[src/rtl/iter_counter_if.sv]
// Handshake bundle for iter_counter: control inputs from the sequencing
// datapath and the counter's status outputs, with modports for each side.
interface iter_counter_if #(
  parameter int CNT_W = 6
);
  logic             Load;
  logic [CNT_W-1:0] Term_In;
  logic             Auto_Reload;
  logic             Enable;
  logic             Ack;
  logic [CNT_W-1:0] Count;
  logic             Busy;
  logic             Iter_Last;
  logic             K;
  logic             Done_Pulse;

  // The sequencer that drives the counter.
  modport master (
    output Load, Term_In, Auto_Reload, Enable, Ack,
    input  Count, Busy, Iter_Last, K, Done_Pulse
  );

  // The counter itself.
  modport slave (
    input  Load, Term_In, Auto_Reload, Enable, Ack,
    output Count, Busy, Iter_Last, K, Done_Pulse
  );
endinterface

[src/rtl/iter_counter.sv]
// Programmable iteration counter for multi-cycle datapath units such as the
// shift-add multiplier. Counts 0..N-1 per operation (N taken from Term_In at
// Load, or DEFAULT_TC when Term_In is zero), supports stalls, signals the
// last iteration, and either finishes into a held done level or reloads
// itself for back-to-back operations.
module iter_counter #(
  parameter int CNT_W      = 6,
  parameter int DEFAULT_TC = 32
) (
  input logic         Clk,
  input logic         Rst_n,
  iter_counter_if.slave bus
);

  typedef enum logic [1:0] {
    IDLE = 2'd0,
    RUN  = 2'd1,
    DONE = 2'd2
  } state_t;

  localparam logic [CNT_W-1:0] DEF_TC = CNT_W'(DEFAULT_TC);

  state_t           state;
  logic [CNT_W-1:0] count;
  logic [CNT_W-1:0] term_reg;
  logic             reload_reg;
  logic             busy;
  logic             k;
  logic             done_pulse;

  // One extra bit so the increment compare can never alias on wrap.
  logic [CNT_W:0]   count_inc;
  logic             at_terminal;

  // Next-count value and terminal-count detection for the RUN state.
  always_comb begin
    count_inc   = {1'b0, count} + 1'b1;
    at_terminal = (count_inc == {1'b0, term_reg});
  end

  // Single state machine holding all counter state and registered outputs.
  always_ff @(posedge Clk) begin
    if (!Rst_n) begin
      state      <= IDLE;
      count      <= '0;
      term_reg   <= DEF_TC;
      reload_reg <= 1'b0;
      busy       <= 1'b0;
      k          <= 1'b0;
      done_pulse <= 1'b0;
    end else begin
      done_pulse <= 1'b0;
      if (bus.Load) begin
        // Load restarts from any state; an aborted run emits no pulse.
        term_reg   <= (bus.Term_In == '0) ? DEF_TC : bus.Term_In;
        reload_reg <= bus.Auto_Reload;
        count      <= '0;
        k          <= 1'b0;
        busy       <= 1'b1;
        state      <= RUN;
      end else begin
        case (state)
          RUN: begin
            // Ack here only cancels auto-reload; a reload due on this
            // same edge still happens because the old reload_reg is used.
            if (bus.Ack) begin
              reload_reg <= 1'b0;
            end
            if (bus.Enable) begin
              if (at_terminal) begin
                done_pulse <= 1'b1;
                if (reload_reg) begin
                  count <= '0;
                end else begin
                  count <= term_reg;
                  busy  <= 1'b0;
                  k     <= 1'b1;
                  state <= DONE;
                end
              end else begin
                count <= count_inc[CNT_W-1:0];
              end
            end
          end
          DONE: begin
            if (bus.Ack) begin
              k     <= 1'b0;
              count <= '0;
              state <= IDLE;
            end
          end
          default: begin
          end
        endcase
      end
    end
  end

  assign bus.Count      = count;
  assign bus.Busy       = busy;
  assign bus.K          = k;
  assign bus.Done_Pulse = done_pulse;
  // term_reg is never zero, so term_reg-1 is always a valid index.
  assign bus.Iter_Last  = busy && (count == (term_reg - 1'b1));

endmodule

[src/flat_wrapper.sv]
// flat-port wrapper written by rule: the top's interface ports become plain ports
module iter_counter_flat 
#(
  parameter int CNT_W      = 6,
  parameter int DEFAULT_TC = 32
)
  (Clk, Rst_n, bus_Load, bus_Term_In, bus_Auto_Reload, bus_Enable, bus_Ack, bus_Count, bus_Busy, bus_Iter_Last, bus_K, bus_Done_Pulse);
  iter_counter_if #(.CNT_W(CNT_W)) bus_i ();
  input logic Clk;
  input logic Rst_n;
  input wire logic [$bits(bus_i.Load)-1:0] bus_Load;
  input wire logic [$bits(bus_i.Term_In)-1:0] bus_Term_In;
  input wire logic [$bits(bus_i.Auto_Reload)-1:0] bus_Auto_Reload;
  input wire logic [$bits(bus_i.Enable)-1:0] bus_Enable;
  input wire logic [$bits(bus_i.Ack)-1:0] bus_Ack;
  output wire logic [$bits(bus_i.Count)-1:0] bus_Count;
  output wire logic [$bits(bus_i.Busy)-1:0] bus_Busy;
  output wire logic [$bits(bus_i.Iter_Last)-1:0] bus_Iter_Last;
  output wire logic [$bits(bus_i.K)-1:0] bus_K;
  output wire logic [$bits(bus_i.Done_Pulse)-1:0] bus_Done_Pulse;
  assign bus_i.Load = bus_Load;
  assign bus_i.Term_In = bus_Term_In;
  assign bus_i.Auto_Reload = bus_Auto_Reload;
  assign bus_i.Enable = bus_Enable;
  assign bus_i.Ack = bus_Ack;
  assign bus_Count = bus_i.Count;
  assign bus_Busy = bus_i.Busy;
  assign bus_Iter_Last = bus_i.Iter_Last;
  assign bus_K = bus_i.K;
  assign bus_Done_Pulse = bus_i.Done_Pulse;
  iter_counter #(.CNT_W(CNT_W), .DEFAULT_TC(DEFAULT_TC)) u_core (.Clk(Clk), .Rst_n(Rst_n), .bus(bus_i));
endmodule
[config.mk]
export PLATFORM = asap7
export DESIGN_NAME = iter_counter_flat
export DESIGN_NICKNAME = d
export VERILOG_FILES = /design/src/rtl/iter_counter_if.sv /design/src/rtl/iter_counter.sv /design/src/flat_wrapper.sv
export SDC_FILE = /design/constraint.sdc
export NUM_CORES = 1
export LEC_CHECK = 0
export BUFFER_PORTS_ARGS = -buffer_cell BUFx2_ASAP7_75t_R
export CORE_UTILIZATION = 40
export CORNER = TC
export DETAILED_ROUTE_END_ITERATION = 6
export PLACE_DENSITY = 0.62
export RECOVER_POWER = 100
export SYNTH_ARGS = -nofsm -noshare
export SYNTH_HDL_FRONTEND = slang
export SYNTH_SLANG_ARGS = --single-unit
[constraint.sdc]
# times in ps, capacitances in fF
create_clock -name Clk -period 295 [get_ports Clk]
set_clock_uncertainty 5 [all_clocks]
set_input_delay 14.75 -clock Clk [delete_from_list [all_inputs] [get_ports Clk]]
set_output_delay 14.75 -clock Clk [all_outputs]
set_load 5 [all_outputs]
==> impl_metrics.env, run 1 <==
export IMPL_clock_path_buffers=2
export IMPL_worst_path_max_fanout=5
export IMPL_holdWs_ps=3.85
export IMPL_grt_pass1_wl_um=604
export IMPL_p_sw_w=0.0000396
export IMPL_synth_top_area_share=0.291
export IMPL_io_pins=22
export IMPL_dpl_cell_count=230
export IMPL_initialDrtViolationCount=25
export IMPL_place_congestion=0.463
export IMPL_fp_dieW_um=8.52
export IMPL_die_area_um2=72.7
export IMPL_yosysMostFrequentCell="INVx1"
export IMPL_syn_cell_area_um2=17.0
export IMPL_min_path_type="in2reg"
export IMPL_end_kind="output port"
export IMPL_async_flop_share=0
export IMPL_timing_fmax_ghz=3.11
export IMPL_finalHoldViolations=0
export IMPL_startpoint="u_core.bus.Count[2]"
export IMPL_clock_sinks=17
export IMPL_ff2ff_path_depth=8
export IMPL_clk_latency_ps=45
export IMPL_final_antenna_net_count=0
export IMPL_relSlewSlack=0.682
export IMPL_hp_start="bus_Load"
export IMPL_finalCriticalPeriod_ps=321
export IMPL_fin_ws_ps=-26.3
export IMPL_r2r_start="u_core.bus.Count[2]"
export IMPL_drive_gt1_frac=0.540
export IMPL_grt_max_degree=15
export IMPL_power_density_mw_per_mm2=6640
export IMPL_p_int_w=0.000113
export IMPL_io_buffer_count=21
export IMPL_netlist_instances=141
export IMPL_hold_depth=3
export IMPL_stdcell_count=246
export IMPL_max_cap_violations=0
export IMPL_die_h_um=8.52
export IMPL_crit_type="reg2out"
export IMPL_routed_via_density=5.78
export IMPL_routed_wl_um=349
export IMPL_design_area_um2=23.0
export IMPL_synth_seq_cells=17
export IMPL_core_area_um2=40.2
export IMPL_crit_required_ps=275
export IMPL_ys_top_cells_by_area="DFFHQNx1, NAND2x1, AO32x1, INVx1, XNOR2x2"
export IMPL_violations="negative setup slack"
export IMPL_status="finished with violations"
export IMPL_via_count=1421
export IMPL_firstDrtPassIters=2
export IMPL_cts_root_buf="BUFx2"
export IMPL_yosys_warnings=1
export IMPL_fin_crit_sh=1.09
export IMPL_grt_pass1_vias=1411
export IMPL_p_clk_frac=0.306
export IMPL_final_nets=213
export IMPL_drv_slew=0
export IMPL_drc=0
export IMPL_path_clk_slew_ps=32
export IMPL_synth_ff_type="DFFHQNx1"
export IMPL_arrival_ps=302
export IMPL_grt_ovfl_total=0
export IMPL_synth_common_cells="INVx1, DFFHQNx1, NAND2x1"
export IMPL_area_growth_pct=34.9
export IMPL_synth_distinct_cells=31
export IMPL_yosysTopAreaCell="DFFHQNx1"
export IMPL_wl_per_cell_um=1.42
export IMPL_avgSynthCellArea_um2=0.121
export IMPL_critPathLaunchType="flop"
export IMPL_antenna_cells=0
export IMPL_cts_inserted_buffers=3
export IMPL_seq_area_frac_synth=0.291
export IMPL_swShare=0.260
export IMPL_grt_use_total=0.0654
export IMPL_cts_tree="done"
export IMPL_setup_viol=10
export IMPL_start_util=0.423
export IMPL_combPwrFrac=0.213
export IMPL_syn_num_nets=153
export IMPL_worst_slew_pin_slew_ps=102
export IMPL_rsz0062_at_grt="yes"
export IMPL_core_rowCount=23
export IMPL_place_hpwl_um=291
export IMPL_h_tree_depth=1
export IMPL_p_seq_frac=0.481
export IMPL_placed_area_um2=21.7
export IMPL_p_leak_nw=23.5
export IMPL_vdd_ir_drop_max_v=0.00219
[final timing paths]
check,to,slack [ps]
worst min-delay path,u_core.bus.Busy,4
worst max-delay path,bus_Iter_Last,-26
worst max register to register,u_core.bus.Count[0],-25
worst min register to register,u_core.bus.Busy,74
[critical path, cell delays in order, from the launching register on]
cell      delay, ps
DFFHQNx1         62
BUFx6f           26
XNOR2x2          28
AND5x1           43
NOR2x1           16
BUFx3            21
AOI21x1          11
AND3x1           25
BUFx3            23
[power by group through the flow]
stage	combinational (W)	sequential, W	clock (W)
floorplan	0.0000202	0.0000764	0
global placement	0.0000304	0.0000763	0
detailed placement	0.0000306	0.0000763	0
CTS	0.0000329	0.0000734	0.0000472
global route	0.0000338	0.0000736	0.0000484
finish	0.0000324	0.0000734	0.0000466
[area by class of cell]
class	instances	area (um^2)
clock buffers	4	0.423
fillers	220	17.3
inverters	23	1.04
multi-input cells	94	10.2
flip-flops and latches	17	4.96
well taps	46	1.34
repair buffers	62	4.99
[cell usage in the layout, fill, tap and decap left out, types with 2 or more instances in the layout]
cell	n
INVx2	2
AOI211x1	2
OA21x2	5
AND4x1	2
OA211x2	5
BUFx6f	2
NAND2x1	12
NOR2x2	2
XNOR2x2	5
AND4x2	3
BUFx2	41
BUFx3	22
OR2x4	2
OR4x2	4
INVx1	21
AO32x1	8
AND3x1	7
DFFHQNx1	17
XOR2x2	3
OR5x1	2
NOR2x1	7
OR3x1	4
AO21x1	5
AND2x2	9
[through the flow]
stage	TNS, ps	worst slack [ps]	power (W)	util
2_1_floorplan	-236	-40.3	0.0000966	-
3_3_place_gp	-158	-24.2	0.000107	0.539
3_5_place_dp	-182	-27.3	0.000107	0.539
4_1_cts	-201	-26.6	0.000154	0.574
5_1_grt	-288	-35.2	0.000156	0.571
6_report	-217	-26.3	0.000153	0.571
[metal layers]
layer  vias to the layer above  share of wire  wire [um]  global-route usage
M1                         605              -          -                   -
M2                         741           0.40        141               0.146
M3                          64           0.49        172               0.135
M4                          11          0.077         27              0.0189
M5                           0          0.026          9              0.0161
M6                           0              0          0                   0
M7                           -              0          0                   0
[timing repair]
item | in CTS | in global routing
hold endpoints to repair | 11 | 0
setup buffers | 2 | 0
hold buffers | 10 | 0
pin swaps | 2 | 0
resized for setup | 2 | 0
endpoints found under the setup margin | 10 | 10
[logic make-up after synthesis]
kind of cell / after synthesis / share of synthesized area
xor gates and xnor gates: 8 / 0.0753
DFF: 17 / 0.291
and+or+nand+nor: 58 / 0.332
buffers and inverters: 30 / 0.111
AOI/OAI and AO/OA: 28 / 0.190
(Power assumes the default switching activity.)
==> inputs of run 2 (changes only) <==
--- a/config.mk
+++ b/config.mk
@@ -5,9 +5,11 @@
 export SDC_FILE = /design/constraint.sdc
 export NUM_CORES = 1
 export LEC_CHECK = 0
+export ABC_CLOCK_PERIOD_IN_PS = 295
 export BUFFER_PORTS_ARGS = -buffer_cell BUFx2_ASAP7_75t_R
 export CORE_UTILIZATION = 40
 export CORNER = TC
+export CTS_BUF_LIST = BUFx2_ASAP7_75t_R BUFx4_ASAP7_75t_R BUFx8_ASAP7_75t_R
 export DETAILED_ROUTE_END_ITERATION = 6
 export PLACE_DENSITY = 0.62
 export RECOVER_POWER = 100
==> run 2 against run 1 <==
Compared with the run above: the flow still finishes with violations (negative setup slack); hold slack lost 0.36 ps; clock power shrank 28%; sequential power is essentially flat; sequential share of layout area shrank 0.68 points; final cell count grew 1.6%; global-route usage grew 0.052 points; power shrank 8.0%; utilization grew 1.8 points; non-clock buffer count grew 4; highest routed layer unchanged.
==> impl_metrics.env, run 2 (synthesis results as in run 1) <==
export IMPL_clk_latency_ps=45
export IMPL_rsz0062_at_grt="yes"
export IMPL_power_total_w=0.000140
export IMPL_status="finished with violations"
export IMPL_cts_tree="done"
export IMPL_final_antenna_net_count=0
export IMPL_routed_wl_um=375
export IMPL_cts_inserted_buffers=3
export IMPL_core_area_um2=40.2
export IMPL_core_rowCount=23
export IMPL_grt_use_total=0.0659
export IMPL_initialDrtViolationCount=23
export IMPL_placed_area_um2=21.7
export IMPL_timing_fmax_ghz=3.07
export IMPL_via_count=1449
export IMPL_p_leak_nw=25.4
export IMPL_place_congestion=0.463
export IMPL_arrival_ps=354
export IMPL_firstDrtPassIters=2
export IMPL_design_area_um2=23.7
export IMPL_io_buffer_count=21
export IMPL_highest_layer="M5"
export IMPL_io_pins=22
export IMPL_power_density_mw_per_mm2=5920
export IMPL_wl_m2_um=146
export IMPL_final_cell_mix="BUFx2, BUFx3, INVx1, DFFHQNx1, NAND2x1"
export IMPL_finalHoldViolations=0
export IMPL_die_h_um=8.52
export IMPL_worst_slew_pin_slew_ps=102
export IMPL_min_path_type="in2reg"
export IMPL_final_nets=217
export IMPL_regArea_um2=4.96
export IMPL_fin_ws_ps=-30.3
export IMPL_mostFrequentLayoutCell="BUFx2"
export IMPL_dr_wl_m4_um=30
export IMPL_finalCriticalPeriod_ps=325
export IMPL_final_core_util=0.589
export IMPL_wl_per_cell_um=1.50
export IMPL_critPathLaunchType="flop"
export IMPL_place_hpwl_um=291
export IMPL_antenna_cells=0
export IMPL_multi_input_area_um2=10.4
export IMPL_max_cap_violations=0
export IMPL_end_kind="flop"
export IMPL_crit_required_ps=324
export IMPL_drive_gt1_frac=0.554
export IMPL_grt_ovfl_total=0
export IMPL_relSlewSlack=0.681
export IMPL_start_util=0.423
export IMPL_clock_path_buffers=2
export IMPL_fp_dieW_um=8.52
export IMPL_cts_root_buf="BUFx2"
export IMPL_grt_max_degree=15
export IMPL_drc=0
export IMPL_fillers=214
export IMPL_path_clk_slew_ps=32
export IMPL_grt_pass1_vias=1410
export IMPL_fin_crit_sh=1.10
export IMPL_drv_slew=0
export IMPL_vdd_ir_drop_max_v=0.00213
export IMPL_tns_ps=-234
export IMPL_setup_viol=10
export IMPL_wl_m3_um=189
export IMPL_area_growth_pct=39.3
export IMPL_h_tree_depth=1
export IMPL_worst_path_max_fanout=5
export IMPL_clock_sinks=17
export IMPL_routed_via_density=5.80
export IMPL_die_area_um2=72.7
export IMPL_holdWs_ps=3.50
export IMPL_violations="negative setup slack"
export IMPL_grt_pass1_wl_um=607
export IMPL_crit_type="reg2reg"
run 2: path summary, 6_finish.rpt:
check | slack (ps) | from | depth (start not counted) | endpoint
worst max-delay path | -30 | u_core.bus.Count[1] | 9 | u_core.state[1]
worst min-delay path | 3 | bus_Load | 3 | u_core.bus.Busy
worst max register to register | -30 | u_core.bus.Count[1] | 9 | u_core.state[1]
worst min register to register | 75 | u_core.bus.Busy | 2 | u_core.bus.Busy
run 2: area by class of cell:
class                   count  share of cell area
inverters                  23              0.0436
repair buffers             66               0.240
flip-flops and latches     17               0.209
clock inverters             1             0.00246
well taps                  46              0.0565
clock buffers               3             0.00922
multi-input cells          94               0.439
run 2: what timing repair did:
item	4_1_cts	5_1_grt
resized for setup	2	9
endpoints found under the setup margin	10	10
hold buffers	10	0
pin swaps	2	20
hold endpoints to repair	12	0
setup buffers	2	4
run 2: routing by layer:
layer | global-route usage | up-vias
M1 | - | 613
M2 | 0.146 | 746
M3 | 0.136 | 77
M4 | 0.0189 | 13
M5 | 0.0180 | 0
M6 | 0 | 0
M7 | 0 | -
run 2: report_power, final:
| group | switching [W] | internal, W | leakage [nW] | total (W) |
|---|---|---|---|---|
| logic | 0.0000148 | 0.0000187 | 21.3 | 0.0000335 |
| registers | 0.00000327 | 0.0000702 | 3.79 | 0.0000735 |
| clock network | 0.0000220 | 0.0000114 | 0.256 | 0.0000334 |
| total | 0.0000400 | 0.000100 | 25.4 | 0.000140 |
run 2: critical path: stages (launching register included):
cell	delay, ps
DFFHQNx1	60
OR4x2	54
OR4x2	47
AND4x1	19
AOI211x1	18
BUFx6f	23
BUFx6f	18
AND4x2	32
AO21x1	16
AND2x2	19
run 2: stage by stage:
step                      worst slack [ps]  instances
after global placement               -24.2        230
final                                -30.3        250
after CTS                            -26.8        246
after global routing                 -36.1        250
after floorplan                      -40.3        141
after detailed placement             -27.3        230
